### src/rtl/debounce_tx.sv
// debounce_tx
//   Transmit-side counterpart to the input debouncers. Level requests arrive
//   over a valid/ready handshake, are queued in a small FIFO and driven onto
//   a single registered output line. Every driven level is held for at least
//   MIN_HOLD cycles, so a remote debouncer with a smaller threshold sees every
//   requested level.
//
// Parameters
//   MIN_HOLD    minimum cycles each driven level is held (>= 1)
//   DEPTH       request FIFO entries (power of 2, >= 2)
//   RESET_LEVEL value of o during and after reset
//   W_CTR       hold counter width (leave at default)
//   W_FILL      fill output width (leave at default)
//
// Ports
//   clk        clock
//   rst_n      asynchronous, active-low reset
//   req_valid  a level request is presented
//   req_ready  request can be accepted (transfer on valid && ready)
//   req_level  requested output level
//   flush      synchronous discard of all queued, not yet driven requests
//   o          driven output line (registered)
//   busy       hold in progress or FIFO non-empty
//   fill       number of queued requests, 0..DEPTH
//
// Configuration
//   DEBOUNCE_TX_MERGE_EN  when defined, an accepted request whose level equals
//                         the reference level (last queued level, or o when
//                         the FIFO is empty) is consumed without being queued.

module debounce_tx #(
    parameter int   MIN_HOLD    = 128,
    parameter int   DEPTH       = 4,
    parameter logic RESET_LEVEL = 1'b0,
    parameter int   W_CTR       = $clog2(MIN_HOLD + 1),
    parameter int   W_FILL      = $clog2(DEPTH + 1)
) (
    input  logic              clk,
    input  logic              rst_n,
    input  logic              req_valid,
    output logic              req_ready,
    input  logic              req_level,
    input  logic              flush,
    output logic              o,
    output logic              busy,
    output logic [W_FILL-1:0] fill
);

    localparam int AW = $clog2(DEPTH);

    typedef enum logic {
        IDLE = 1'b0,
        HOLD = 1'b1
    } state_t;

    state_t           state;
    state_t           state_next;
    logic [W_CTR-1:0] ctr;
    logic [W_CTR-1:0] ctr_next;
    logic             o_next;
    logic             pop;
    logic             push;
    logic             accept;
    logic             hold_done;
    logic             fifo_empty;
    logic             fifo_full;
    logic             head_level;

    logic             mem [DEPTH];
    logic [AW-1:0]    wr_ptr;
    logic [AW-1:0]    rd_ptr;

    assign fifo_empty = (fill == '0);
    assign fifo_full  = (fill == W_FILL'(DEPTH));
    assign head_level = mem[rd_ptr];

    // No bypass path: a full FIFO refuses even if a pop frees a slot this cycle.
    assign req_ready  = !fifo_full && !flush;
    assign accept     = req_valid && req_ready;

    assign hold_done  = (state == HOLD) && (ctr == W_CTR'(MIN_HOLD - 1));
    assign busy       = (state == HOLD) || !fifo_empty;

`ifdef DEBOUNCE_TX_MERGE_EN
    logic [AW-1:0] last_idx;
    logic          ref_level;
    logic          merge;

    // Compare against what o will eventually settle to before the new request:
    // the newest queued level, or the line itself when nothing is queued.
    assign last_idx  = wr_ptr - AW'(1);
    assign ref_level = fifo_empty ? o : mem[last_idx];
    assign merge     = accept && (req_level == ref_level);
    assign push      = accept && !merge;
`else
    assign push      = accept;
`endif

    // State, hold counter and output line registers.
    always_ff @(posedge clk or negedge rst_n) begin
        if (!rst_n) begin
            state <= IDLE;
            ctr   <= '0;
            o     <= RESET_LEVEL;
        end else begin
            state <= state_next;
            ctr   <= ctr_next;
            o     <= o_next;
        end
    end

    // Next-state logic. Every pop restarts a full hold, even if the popped
    // level equals the current line value.
    always_comb begin
        state_next = state;
        ctr_next   = ctr;
        o_next     = o;
        pop        = 1'b0;
        case (state)
            IDLE: begin
                ctr_next = '0;
                if (!fifo_empty) begin
                    pop        = 1'b1;
                    o_next     = head_level;
                    state_next = HOLD;
                end
            end
            HOLD: begin
                if (hold_done) begin
                    ctr_next = '0;
                    if (!fifo_empty) begin
                        pop    = 1'b1;
                        o_next = head_level;
                    end else begin
                        state_next = IDLE;
                    end
                end else begin
                    ctr_next = ctr + W_CTR'(1);
                end
            end
            default: begin
                state_next = IDLE;
                ctr_next   = '0;
            end
        endcase
    end

    // FIFO storage; contents need no reset because fill gates every read.
    always_ff @(posedge clk) begin
        if (push) begin
            mem[wr_ptr] <= req_level;
        end
    end

    // FIFO pointers and fill. Flush empties the queue by snapping the read
    // pointer to the write pointer; a pop in the same cycle has already
    // sampled the head, so it still drives o.
    always_ff @(posedge clk or negedge rst_n) begin
        if (!rst_n) begin
            wr_ptr <= '0;
            rd_ptr <= '0;
            fill   <= '0;
        end else begin
            if (push) begin
                wr_ptr <= wr_ptr + AW'(1);
            end
            if (flush) begin
                rd_ptr <= wr_ptr;
                fill   <= '0;
            end else begin
                if (pop) begin
                    rd_ptr <= rd_ptr + AW'(1);
                end
                case ({push, pop})
                    2'b10:   fill <= fill + W_FILL'(1);
                    2'b01:   fill <= fill - W_FILL'(1);
                    default: fill <= fill;
                endcase
            end
        end
    end

endmodule

### config.mk
export PLATFORM = asap7
export DESIGN_NAME = debounce_tx
export DESIGN_NICKNAME = d
export VERILOG_FILES = /design/src/rtl/debounce_tx.sv
export SDC_FILE = /design/constraint.sdc
export NUM_CORES = 1
export LEC_CHECK = 0
export BUFFER_PORTS_ARGS = -buffer_cell BUFx2_ASAP7_75t_R
export CORE_AREA = 1.5 1.5 7.1 7.3
export CORNER = TC
export CTS_CLUSTER_DIAMETER = 20
export CTS_CLUSTER_SIZE = 10
export DETAILED_ROUTE_END_ITERATION = 8
export DIE_AREA = 0 0 8.6 8.8
export PLACE_DENSITY = 0.74
export REMOVE_ABC_BUFFERS = 1
export SETUP_SLACK_MARGIN = 15.0
export SLEW_MARGIN = 40
export SYNTH_ARGS = -nofsm -noshare
export SYNTH_HDL_FRONTEND = slang
export SYNTH_SLANG_ARGS = --single-unit
### constraint.sdc
# times in ps, capacitances in fF
create_clock -name clk -period 560 [get_ports clk]
set_input_delay 28 -clock clk [delete_from_list [all_inputs] [get_ports clk]]
set_output_delay 28 -clock clk [all_outputs]
set_load 0.5 [all_outputs]
Word-level counts from Yosys, hierarchy flattened. Memory sizes are Yosys's and may differ from the RTL's. Index checks and enable logic that the tools add are counted.

Memories kept: 1. RAM bits: 4. Input bits: 5. Output and inout bits: 6. Logic and storage cells: 44. Bits in registers: 17.

Memories: mem (depth 4, bits a word 1, read ports 1, clocked after Yosys merged registers in 0, wr ports 1, line 69) `logic mem [DEPTH];`.

Reduce and logical (&&, ||, !) cells: 10. Mux-type cells: 16. $add $sub $neg: 5. Bitwise logic cells: 1. Equality and inequality tests: 5.

Operators by type and width (count): case mux 8 bit (2 select lines) (1); adder 8 x 1 -> 8 bit, second input constant (1); equality test 8 x 7 -> 1 bit, second input constant (1); 2-to-1 mux 8 bit (1); 2-to-1 mux 1 bit (7); case mux 1 bit (2 select lines) (3); case mux 3 bit (2 select lines) (1); adder 2 x 1 -> 2 bit, second input constant (2); 2-to-1 mux 2 bit (2); adder 3 x 1 -> 3 bit, second input constant (1); equality test 3 bit, second input constant (1); logical AND 1 bit (3); zero test 1 bit (3); zero test 3 bit (1); 2-to-1 mux 3 bit (1); nonzero test 3 bit (1); subtractor 3 x 1 -> 3 bit, second input constant (1); equality test 2 x 1 -> 1 bit, second input constant (1); equality test 2 bit, second input constant (1); inequality test 2 x 1 -> 1 bit, second input constant (1); nonzero test 2 bit (1); logical OR 1 bit (1); NOT 1 bit (1).

Logic depth before layout (Yosys ltp). Gate-level depths: netlist (run 1).

Word-level depth: 7. Gate-level depth with buffers: 6. Mapped depth without buffers: 5.

Worst setup path before layout (run 1). OpenSTA, ideal clock, no wires.

Kind: register to register. From: reg ctr[0]. To: reg fill[0]. Cell stages (with the launch flop): 6. Setup slack: 275.0 ps. Data required time: 537.6 ps. Data arrival time: 262.6 ps. Cell sequence: DFFASRHQNx1 OR4x1 OR5x1 AO21x2 AO21x1 NAND2x1.

Longest elaborated chain between the ends: 7.

RTL lines: from (decl) (line 58) `logic [W_CTR-1:0] ctr;`; from (signal assigned) (line 107) `ctr <= ctr_next;`; equality test 8 x 7 -> 1 bit * (line 81) `assign hold_done = (state == HOLD) && (ctr == W_CTR'(MIN_HOLD - 1));`; logical AND 1 bit * (line 81); 2-to-1 mux 1 bit * (line 129) `if (hold_done) begin`; case mux 1 bit (2 select lines) * (line 119) `case (state)`; equality test 2 x 1 -> 1 bit or equality test 2 bit (tied branches) (line 174) `case ({push, pop})`; case mux 3 bit (2 select lines) (line 174); 2-to-1 mux 3 bit (line 167) `if (flush) begin`; to (signal assigned) (line 175) `2'b10: fill <= fill + W_FILL'(1);`; to (signal assigned) (line 176) `2'b01: fill <= fill - W_FILL'(1);`; to (signal assigned) (line 177) `default: fill <= fill;`; to (decl) (line 46) `output logic [W_FILL-1:0] fill`.

Every way passes the cells marked *; elsewhere a longest branch is shown, timed or not. A chain may end at the register's enable or synchronous reset.

Worst setup path after layout (run 1).
From: reg ctr[0]. To: reg fill[1].

The elaborated chain is that of the path after synthesis.

==> run_results.csv, run 1 <==
group,metric,value,unit
worst_setup_path,startpoint,"ctr[0]",
route,wl,262,µm
yosys,number_of_synthesized_register_bits,21,
die,core,31.5,µm²
route,post_drt_via_cell_ratio,5.87,
die,design.die.area,75.7,µm²
worst_setup_path,timing.reg2reg.worst_path_depth,5,
worst_hold_path,worst_hold_path_type,"in -> async",
pwr,ir_worst_vdd,4810,µV
run_status,outcome,"complete, no violations",
place,routabilityCongestion,0.508,
cts,number_of_hold_buffers_added_after_cts,2,
layout,n_antenna_cell,0,
cts,tritoncts_clock_tree,"done",
sta,finalHoldViolCount,0,
sta,unrepaired_setup_endpoints_after_global_routing,"no",
cts,clk_pin_slew,34,ps
route,detailedRoute.firstPassIterationCount,2,
layout,design_area,19.2,µm²
worst_setup_path,rrSetupSlack,257,ps
sta,timing.fmax,3.30,GHz
route,detailroute.wirelength.m4,21,µm
global_routing,grt_overflow,0,
die,rows,21,
route,route.top_layer_used,"M5",
cts,clock_latency,46,ps
die,die_height,8.80,µm
route,wire_per_inst,1.39,µm
worst_setup_path,worst_r2r_endpoint,"fill[1]",
sta,final.setup_skew,3.64,ps
worst_setup_path,worst_setup_path_end_kind,"flop",
cts,clk_path_buf_depth,2,
layout,layout.cells.most_common_list,"17 x DFFASRHQNx1, 17 x TIEHIx1, 16 x INVx1, 16 x BUFx2, 11 x NAND2x1",
global_routing,global_route_wire_length_before_repair,458,µm
layout,ratio_of_cells_with_drive_above_1_in_the_final_layout,0.260,
cts,clkSinkCount,21,
layout,finalNetCount,152,
yosys,syn_area,16.4,µm²
global_routing,globalRouteTotalUtil,0.0447,
die,initial_core_util,0.521,
route,detailroute.wirelength.m3,124,µm
worst_setup_path,highest_net_fanout_along_the_worst_path,5,
sta,tightest_slew,83.4,ps
pwr,power_report.internal_total,117,µW
sta,setup_violations,0,
sta,timing.setup.tns,0,ps
job,drv.max_cap_violation_count,0,
pwr,clock_power_share,0.112,
pwr,power.share.combinational,0.391,
sta,worst_slew_slack_as_a_fraction_of_its_limit,0.739,
place,dp_hpwl,197,µm
worst_setup_path,crit_path_start_kind,"flop",
yosys,number_of_library_cell_types_mapped_by_synthesis,26,
cts,htree_num_levels,1,
layout,syn_to_final_growth,17.1,%
cts,cts_resized,0,
worst_setup_path,r2r-start,"ctr[0]",
die,die_w,8.60,µm
sta,final.period_utilization,0.540,
yosys,yosys_warnings,1,
cts,cts_setup_buffers,0,
pwr,sw_frac_of_total,0.343,
die,floorplan.io_pins,11,
pwr,pwr-share-seq,0.497,
worst_setup_path,cp_data_arrival_time,335,ps
yosys,async_reset_ff_frac,0.810,
route,detail_route.iter0.violations,34,
cts,total_clock_buffers_created_by_cts,3,
pwr,pwr_cell_area,9300,nW/µm²
yosys,netlist_instances,118,
global_routing,grt_pass1_vias,1004,
worst_setup_path,setup.worst_path.end,"fill[1]",
pwr,net-switching-power,61.3,µW
route,antenna_left,0,
global_routing,grt_max_degree,18,
yosys,post_syn_area_per_cell,0.139,µm²
cts,root_buffer,"BUFx2",
yosys,dominantRegCellSynth,"DFFASRHQNx1",
sta,final_period_minus_worst_setup_slack,303,ps
pwr,totalPowerFinal,179,µW
yosys,synth-seq-area-share,0.464,
place,placed_area,18.8,µm²
sta,maxSlewViolCount,0,
route,wl_m2,109,µm
worst_setup_path,timing.critical_path.required,593,ps
worst_setup_path,setup.worst_path.class,"reg -> reg",
place,port-buffer-count,10,
route,drc,0,
pwr,leakage,0.0122,µW
route,detailroute.via_count,1103,
==> worst min path at each step <==
stage | end | slack, ps | cells past startpoint
6_report | o | 14 | 3
3_5_place_dp | ctr[2] | 40 | 1
4_1_cts | mem[3] | 14 | 3
2_1_floorplan | ctr[0] | 7 | 0
3_3_place_gp | rd_ptr[1] | 41 | 1
5_1_grt | mem[3] | 13 | 3
==> critical path: stages (launching register included) <==
cell         delay, ps
DFFASRHQNx1         82
OR4x1               59
OR5x1               65
NAND2x1             34
AO21x1              24
AND3x1              24
==> power by group through the flow <==
stage          sequential [µW]  combinational [µW]  clock [µW]
2_1_floorplan             87.6                61.7           0
3_3_place_gp              89.8                68.5           0
3_5_place_dp              90.6                69.1           0
4_1_cts                   88.9                69.8        20.5
5_1_grt                   90.4                73.8        21.6
6_report                  88.9                69.8        20.0
==> cells by family after synthesis <==
| logic type | Yosys count | synth area share |
|---|---|---|
| and+or+nand+nor | 45 | 0.248 |
| AOI/OAI and AO/OA | 25 | 0.166 |
| DFF | 21 | 0.464 |
| buffers and inverters | 20 | 0.0604 |
| xor gates and xnor gates | 6 | 0.0595 |
| other | 1 | 0.00266 |
==> layer usage <==
layer  GRT usage  vias up
M5        0.0176        0
M3        0.0804       54
M4        0.0143        4
M1             -      429
M7             0        -
M6             0        0
M2         0.107      616
==> synth_stat cells, drive strengths merged, types with 2 or more instances <==
library cell	number	area [µm²]
DFFASRHQN	17	6.44
INV	16	0.700
AO21	11	0.991
NAND2	11	0.962
AND3	10	0.875
OR3	10	0.875
AND2	7	0.612
BUF	4	0.292
DFFHQN	4	1.17
OA21	4	0.408
OAI21	4	0.467
XNOR2	4	0.656
OA211	2	0.233
OR2	2	0.175
OR4	2	0.204
XOR2	2	0.321
==> registers in the layout, summed over array words and instances (netlist names) <==
| name | flops |
|---|---|
| state | 1 |
| ctr | 8 |
| o | 1 |
| rd_ptr | 2 |
| mem | 4 |
| wr_ptr | 2 |
| fill | 3 |
==> layout make-up <==
cell class,instances,area (µm²)
fill,177,12.3
tie,17,0.744
inverter,16,0.700
sequential,21,7.61
multi-input combinational,76,7.77
tap,42,1.22
clock buffer,4,0.292
timing repair buffer,12,0.875
==> through the flow <==
step / utilization / worst slack, ps / hold WS (ps) / instances
after global placement: 0.595 / 267 / 40.5 / 182
final: 0.609 / 257 / 14.1 / 188
after global routing: 0.609 / 246 / 13.1 / 188
after CTS: 0.609 / 257 / 14.0 / 188
after detailed placement: 0.595 / 258 / 40.4 / 182
after floorplan: - / 275 / 6.84 / 130
Power figures use the tool's default switching activity.
==> inputs of run 2 (changes only) <==
--- a/config.mk
+++ b/config.mk
@@ -5,14 +5,15 @@
 export SDC_FILE = /design/constraint.sdc
 export NUM_CORES = 1
 export LEC_CHECK = 0
+export ABC_AREA = 1
 export BUFFER_PORTS_ARGS = -buffer_cell BUFx2_ASAP7_75t_R
-export CORE_AREA = 1.5 1.5 7.1 7.3
+export CORE_AREA = 1.5 1.5 7.2 7.4
 export CORNER = TC
 export CTS_CLUSTER_DIAMETER = 20
 export CTS_CLUSTER_SIZE = 10
 export DETAILED_ROUTE_END_ITERATION = 8
-export DIE_AREA = 0 0 8.6 8.8
-export PLACE_DENSITY = 0.74
+export DIE_AREA = 0 0 8.7 8.9
+export PLACE_DENSITY = 0.73
 export REMOVE_ABC_BUFFERS = 1
 export SETUP_SLACK_MARGIN = 15.0
 export SLEW_MARGIN = 40
==> constraint.sdc (replaced) <==
# times in ps, capacitances in fF
create_clock -name clk -period 290 [get_ports clk]
set_input_delay 14.5 -clock clk [delete_from_list [all_inputs] [get_ports clk]]
set_output_delay 14.5 -clock clk [all_outputs]
set_load 0.5 [all_outputs]
==> run 2 against run 1 <==
Net effect: clock-buffer cell count stayed put; synthesized cell count up 6.8%; die area increased by 2.3%; sequential power is 96% higher; combinational power grew to 2.6 times the previous value; register-to-register slack got worse by 230 ps.
==> run_results.csv, run 2 <==
group,metric,value,unit
yosys,synth_top_area_cell,"DFFASRHQNx1",
cts,clkSinkCount,21,
global_routing,grt_max_degree,18,
pwr,leakage,0.0140,µW
yosys,number_of_synthesized_register_bits,21,
worst_setup_path,critPathMaxStageDelay,75,ps
layout,syn_to_final_growth,25.3,%
sta,setup_violations,0,
worst_setup_path,cp_data_arrival_time,290,ps
yosys,syn_area,16.8,µm²
worst_setup_path,highest_net_fanout_along_the_worst_path,5,
yosys,post_syn_area_per_cell,0.133,µm²
sta,final.period_utilization,0.892,
die,die_w,8.70,µm
yosys,number_of_library_cell_types_mapped_by_synthesis,23,
yosys,async_reset_ff_frac,0.810,
layout,fillers,175,
place,dp_hpwl,208,µm
global_routing,grt_pass1_vias,1155,
sta,timing.setup.tns,0,ps
route,drc,0,
layout,largest-register,"ctr",
cts,clk_pin_slew,37,ps
global_routing,global_route_wire_length_before_repair,460,µm
worst_setup_path,path_delay_family,"flip-flops",
cts,tritoncts_clock_tree,"done",
pwr,pwr_cell_area,18700,nW/µm²
worst_setup_path,setup.worst_path.class,"reg -> reg",
layout,final_core_util,0.654,
sta,worst_slew_slack_as_a_fraction_of_its_limit,0.762,
global_routing,grt_overflow,0,
layout,largest_reg_flops,8,
layout,multiInputGateArea,8.12,µm²
sta,final.setup_skew,3.90,ps
global_routing,gr-usage-m2,0.0920,
worst_setup_path,critical_path.slowest_cell,"DFFASRHQNx1",
worst_setup_path,crit_path_start_kind,"flop",
cts,root_buffer,"BUFx2",
place,port-buffer-count,10,
place,place_inst,199,
route,detailedRoute.firstPassIterationCount,2,
layout,n_antenna_cell,0,
worst_hold_path,worst_hold_path_type,"in -> reg",
sta,tightest_slew,76.0,ps
yosys,synth_commonest_cells,"20 x INVx1, 17 x DFFASRHQNx1, 16 x NOR2x1",
yosys,netlist_instances,126,
global_routing,grt_busiest_layer,"M3",
sta,maxSlewViolCount,0,
global_routing,use_m3,0.0935,
sta,finalHoldViolCount,0,
layout,layout.area.seq,7.61,µm²
job,drv.max_cap_violation_count,0,
route,wl,270,µm
place,preCtsSetupSlack,21.6,ps
yosys,yosys.cell_count.top_type,"INVx1",
cts,total_clock_buffers_created_by_cts,3,
global_routing,grt.m4_usage,0.0120,
yosys,yosys_warnings,1,
die,floorplan.io_pins,11,
die,die_height,8.90,µm
yosys,synthTopCellsByArea,"DFFASRHQNx1 38%, NOR2x1 8.3%, NAND2x1 7.8%, DFFHQNx1 6.9%, AO21x1 6.3%",
sta,final_period_minus_worst_setup_slack,259,ps
worst_setup_path,path_buf_inv,2,
die,rows,21,
layout,ratio_of_cells_with_drive_above_1_in_the_final_layout,0.257,
sta,final_critical_path_setup_slack,31.4,ps
yosys,synth-seq-area-share,0.453,
sta,timing.fmax,3.87,GHz
layout,layout_top_registers,"ctr (8), mem (4), fill (3)",
layout,finalNetCount,177,
cts,clock_latency,48,ps
die,initial_core_util,0.522,
worst_setup_path,crit_chain,"NOR2x1 > NAND2x1 > OAI21x1 > AOI21x1 > BUFx3 > INVx1 > AO21x1 > AND3x1",
die,design.die.area,77.4,µm²
sta,unrepaired_setup_endpoints_after_global_routing,"no",
layout,layout.cells.most_common_list,"20 x INVx1, 20 x BUFx2, 17 x DFFASRHQNx1, 17 x TIEHIx1, 16 x NOR2x1",
layout,design_area,21.0,µm²
cts,htree_num_levels,1,
yosys,post-synth-top-area-fraction,0.384,
route,post_drt_via_cell_ratio,5.46,
route,detailroute.via_count,1164,
place,placed_area,19.9,µm²
yosys,dominantRegCellSynth,"DFFASRHQNx1",
pwr,ir_worst_vdd,9100,µV
place,routabilityCongestion,0.481,
route,wire_per_inst,1.27,µm
cts,clk_path_buf_depth,2,
global_routing,globalRouteTotalUtil,0.0439,
run_status,outcome,"complete, no violations",
die,core,32.1,µm²
layout,finish.cell_count_without_fillers,213,
route,antenna_left,0,
route,detail_route.iter0.violations,29,
worst_setup_path,worst_setup_path_end_kind,"flop",
worst_setup_path,timing.critical_path.required,322,ps
-- run 2: cell types whose count changed in the layout (fill, tap and decap cells not counted), sizes merged, moves of 2 or more --
cell	change
OR3	-9
AND2	-2
OR2	-2
OA211	-2
BUF	+14
XNOR2	-4
NOR2	+16
OAI21	+2
INV	+5
AOI21	+5
NAND2	+4
-- run 2: path summary, 6_finish.rpt --
| check | from | to | slack [ps] | depth (start not counted) |
|---|---|---|---|---|
| worst max register to register | ctr[0] | rd_ptr[1] | 31 | 8 |
| max in group asynchronous | rst_n | state | 251 | 4 |
| min in group asynchronous | rst_n | ctr[6] | 13 | 4 |
| worst max-delay path | ctr[0] | rd_ptr[1] | 31 | 8 |
| worst min-delay path | flush | fill[1] | 12 | 4 |
| worst min register to register | ctr[5] | ctr[5] | 59 | 1 |
-- run 2: layout make-up --
class | count | area share
flip-flops and latches | 21 | 0.362
repair buffers | 26 | 0.0998
multi-input cells | 82 | 0.386
tie cells | 17 | 0.0353
well taps | 42 | 0.0582
inverters | 21 | 0.0450
clock buffers | 4 | 0.0139
-- run 2: power breakdown --
part,switching (µW),total [µW],internal (µW)
logic,89.3,180,90.4
registers,36.2,174,137
clock network,26.5,40.7,14.1
-- run 2: worst reg2reg max path, stage delays in order, from the launching register on --
cell and delay [ps]:
DFFASRHQNx1 75, NOR2x1 29, NAND2x1 20, OAI21x1 26, AOI21x1 18, BUFx3 24, INVx1 9, AO21x1 17
AND3x1 25
-- run 2: per-layer routing --
layer / share of wire / vias up / routed length [µm]
M1: - / 475 / -
M2: 0.40 / 649 / 109
M3: 0.51 / 30 / 139
M4: 0.048 / 10 / 13
M5: 0.030 / 0 / 8
M6: 0 / 0 / 0
M7: 0 / - / 0
-- run 2: stage by stage --
step / power (µW) / hold slack [ps]
after floorplan: 319 / -6.66
after global placement: 349 / 26.5
after detailed placement: 352 / 27.1
after CTS: 392 / 2.51
after global routing: 410 / 11.0
final: 394 / 12.3
-- run 2: repair_timing --
item                                    CTS  global route
gates resized for setup                   0             1
endpoints found under the setup margin    0             3
hold endpoints to repair                 23             1
hold buffers                              5             1
setup buffers                             0             4
-- run 2: kinds of logic (layout without fill, tap and decap cells) --
kind of cell / count (synthesis) / in the layout / share of synthesized area
simple gates: 49 / 49 / 0.267
compound gates: 31 / 31 / 0.196
buf+inv: 22 / 51 / 0.0616
flops: 21 / 21 / 0.453
xor+xnor: 2 / 2 / 0.0191
other cells: 1 / 17 / 0.00260
==> inputs of run 3 (changes only) <==
--- a/config.mk
+++ b/config.mk
@@ -7,13 +7,13 @@
 export LEC_CHECK = 0
 export ABC_AREA = 1
 export BUFFER_PORTS_ARGS = -buffer_cell BUFx2_ASAP7_75t_R
-export CORE_AREA = 1.5 1.5 7.2 7.4
+export CORE_AREA = 1.5 1.5 7 7.2
 export CORNER = TC
 export CTS_CLUSTER_DIAMETER = 20
 export CTS_CLUSTER_SIZE = 10
 export DETAILED_ROUTE_END_ITERATION = 8
-export DIE_AREA = 0 0 8.7 8.9
-export PLACE_DENSITY = 0.73
+export DIE_AREA = 0 0 8.5 8.7
+export PLACE_DENSITY = 0.78
 export REMOVE_ABC_BUFFERS = 1
 export SETUP_SLACK_MARGIN = 15.0
 export SLEW_MARGIN = 40
==> constraint.sdc (replaced) <==
# times in ps, capacitances in fF
create_clock -name clk -period 290 [get_ports clk]
set_input_delay 43.5 -clock clk [delete_from_list [all_inputs] [get_ports clk]]
set_output_delay 43.5 -clock clk [all_outputs]
set_load 0.5 [all_outputs]
==> run 3 against run 2 <==
Net effect: worst hold slack worse by 0.58 ps; sequential cell count unchanged; combinational power is 3% lower; routed wire length decreased by 2.6%; sequential power hardly changed; highest routed layer unchanged; critical endpoint is now fill[2]; first-iteration DRC count fell by 59%; via count decreased by 4.3%; design area decreased by 4.0%; largest power group is now registers; sequential share of layout area rose by 1.5 points; global-route usage rose by 0.17 points; clock-buffer cell count stayed put.
==> run_results.csv, run 3 (same netlist as run 2, synthesis figures left out) <==
group,metric,value,unit
run_status,outcome,"complete, no violations",
die,initial_core_util,0.570,
layout,largest-register,"ctr",
place,routabilityCongestion,0.516,
layout,final_core_util,0.686,
global_routing,grt_max_degree,18,
sta,maxSlewViolCount,0,
sta,final_period_minus_worst_setup_slack,266,ps
route,detailedRoute.firstPassIterationCount,2,
worst_setup_path,cp_data_arrival_time,298,ps
global_routing,globalRouteTotalUtil,0.0456,
global_routing,grt.m4_usage,0.0126,
worst_setup_path,critical_path.slowest_cell,"DFFASRHQNx1",
die,floorplan.io_pins,11,
layout,syn_to_final_growth,20.2,%
worst_setup_path,path_buf_inv,0,
route,antenna_left,0,
worst_setup_path,rrSetupSlack,24,ps
worst_setup_path,worst_setup_path_end_kind,"flop",
route,detailroute.wirelength.m3,140,µm
worst_hold_path,worst_hold_path_type,"in -> async",
route,detailroute.wirelength.m4,17,µm
cts,clkSinkCount,21,
pwr,ir_worst_vdd,10100,µV
place,dp_hpwl,213,µm
worst_setup_path,setup.worst_path.end,"fill[2]",
layout,layout_top_registers,"ctr (8), mem (4), fill (3)",
worst_setup_path,crit_path_start_kind,"flop",
layout,finalNetCount,168,
die,rows,20,
sta,unrepaired_setup_endpoints_after_global_routing,"no",
worst_setup_path,setup.worst_path.class,"reg -> reg",
sta,final.period_utilization,0.918,
cts,clock_latency,47,ps
worst_setup_path,worstSetupPathDepth,8,
sta,timing.fmax,3.76,GHz
route,detailroute.via_count,1114,
worst_setup_path,critPathMaxStageDelay,72,ps
worst_setup_path,highest_net_fanout_along_the_worst_path,5,
layout,largest_reg_flops,8,
cts,htree_num_levels,1,
worst_setup_path,r2r-start,"ctr[0]",
route,wl_m2,98,µm
layout,ratio_of_cells_with_drive_above_1_in_the_final_layout,0.210,
worst_setup_path,crit_chain,"NOR2x1 > AND2x2 > AOI21x1 > NOR2x1 > AOI21x1 > OAI21x1 > AND2x2 > NOR2x2",
layout,layout_commonest_cell,"INVx1",
layout,layout.cells.most_common_list,"20 x INVx1, 17 x DFFASRHQNx1, 17 x TIEHIx1",
sta,timing.setup.tns,0,ps
pwr,totalPowerFinal,389,µW
sta,fin_hold_ws,11.7,ps
die,design.die.area,74.0,µm²
die,die_height,8.70,µm
sta,setup_violations,0,
global_routing,grt_busiest_layer,"M3",
job,drv.max_cap_violation_count,0,
sta,finalHoldViolCount,0,
global_routing,global_route_wire_length_before_repair,440,µm
global_routing,gr-usage-m2,0.0948,
route,wire_per_inst,1.30,µm
sta,final.setup_skew,5.02,ps
worst_setup_path,startpoint,"ctr[0]",
route,detail_route.iter0.violations,12,
global_routing,use_m3,0.0979,
cts,clk_path_buf_depth,2,
sta,tightest_slew,74.4,ps
cts,clk_pin_slew,36,ps
worst_setup_path,worst_r2r_endpoint,"fill[2]",
pwr,leakage,0.0130,µW
die,core,29.5,µm²
global_routing,grt_pass1_vias,1039,
worst_setup_path,timing.reg2reg.worst_path_depth,8,
route,drc,0,
pwr,pwr_cell_area,19300,nW/µm²
layout,n_antenna_cell,0,
global_routing,grt_overflow,0,
sta,worst_slew_slack_as_a_fraction_of_its_limit,0.767,
worst_setup_path,path_delay_family,"simple AND/OR/NAND/NOR gates",
route,post_drt_via_cell_ratio,5.51,
route,wl,263,µm
cts,root_buffer,"BUFx2",
cts,total_clock_buffers_created_by_cts,3,
die,die_w,8.50,µm
cts,tritoncts_clock_tree,"done",
place,port-buffer-count,10,
worst_setup_path,timing.critical_path.required,322,ps
==> run 3: how the worst min path moves through the flow <==
stage / to / startpoint / depth (start not counted)
6_report: fill[0] / rst_n / 2
5_1_grt: fill[0] / rst_n / 2
4_1_cts: fill[0] / rst_n / 2
3_5_place_dp: fill[0] / rst_n / 1
3_3_place_gp: fill[0] / rst_n / 1
2_1_floorplan: ctr[0] / rst_n / 0
==> run 3: metrics by stage <==
stage / std cells / instance area (µm²) / setup WS (ps)
2_1_floorplan: 141 / 17.4 / 9.97
3_3_place_gp: 195 / 19.7 / 32.4
3_5_place_dp: 195 / 19.7 / 26.2
4_1_cts: 202 / 20.2 / 22.7
5_1_grt: 202 / 20.2 / 15.4
6_report: 202 / 20.2 / 23.7
==> run 3: what timing repair did <==
action	CTS	global route
gates resized for setup	0	0
hold buffers	1	0
endpoints found under the setup margin	1	0
setup buffers	2	0
hold endpoints to repair	17	0
==> run 3: area by class of cell <==
type	count	area, µm²
Multi-Input combinational cell	82	8.11
Fill cell	162	9.26
Tap cell	40	1.17
Timing Repair Buffer	17	1.33
Inverter	21	0.948
Tie cell	17	0.744
Clock buffer	4	0.292
Sequential cell	21	7.61
==> run 3: worst reg2reg max path, stage delays in order, from the launching register on <==
cell and delay, ps:
DFFASRHQNx1 72, NOR2x1 30, AND2x2 35, AOI21x1 19, NOR2x1 28, AOI21x1 20
OAI21x1 14, AND2x2 25, NOR2x2 10
==> run 3: power breakdown <==
group	total [µW]	switching (µW)	internal, µW	leakage [µW]
combinational	174	87.0	86.6	0.00883
clock	39.2	25.1	14.1	0.000273
sequential	176	38.7	138	0.00390
==> run 3: metal layers <==
| metal | up-vias | part of all wire |
|---|---|---|
| M1 | 457 | - |
| M4 | 10 | 0.065 |
| M6 | 0 | 0 |
| M3 | 48 | 0.53 |
| M5 | 0 | 0.027 |
| M2 | 599 | 0.37 |
| M7 | - | 0 |
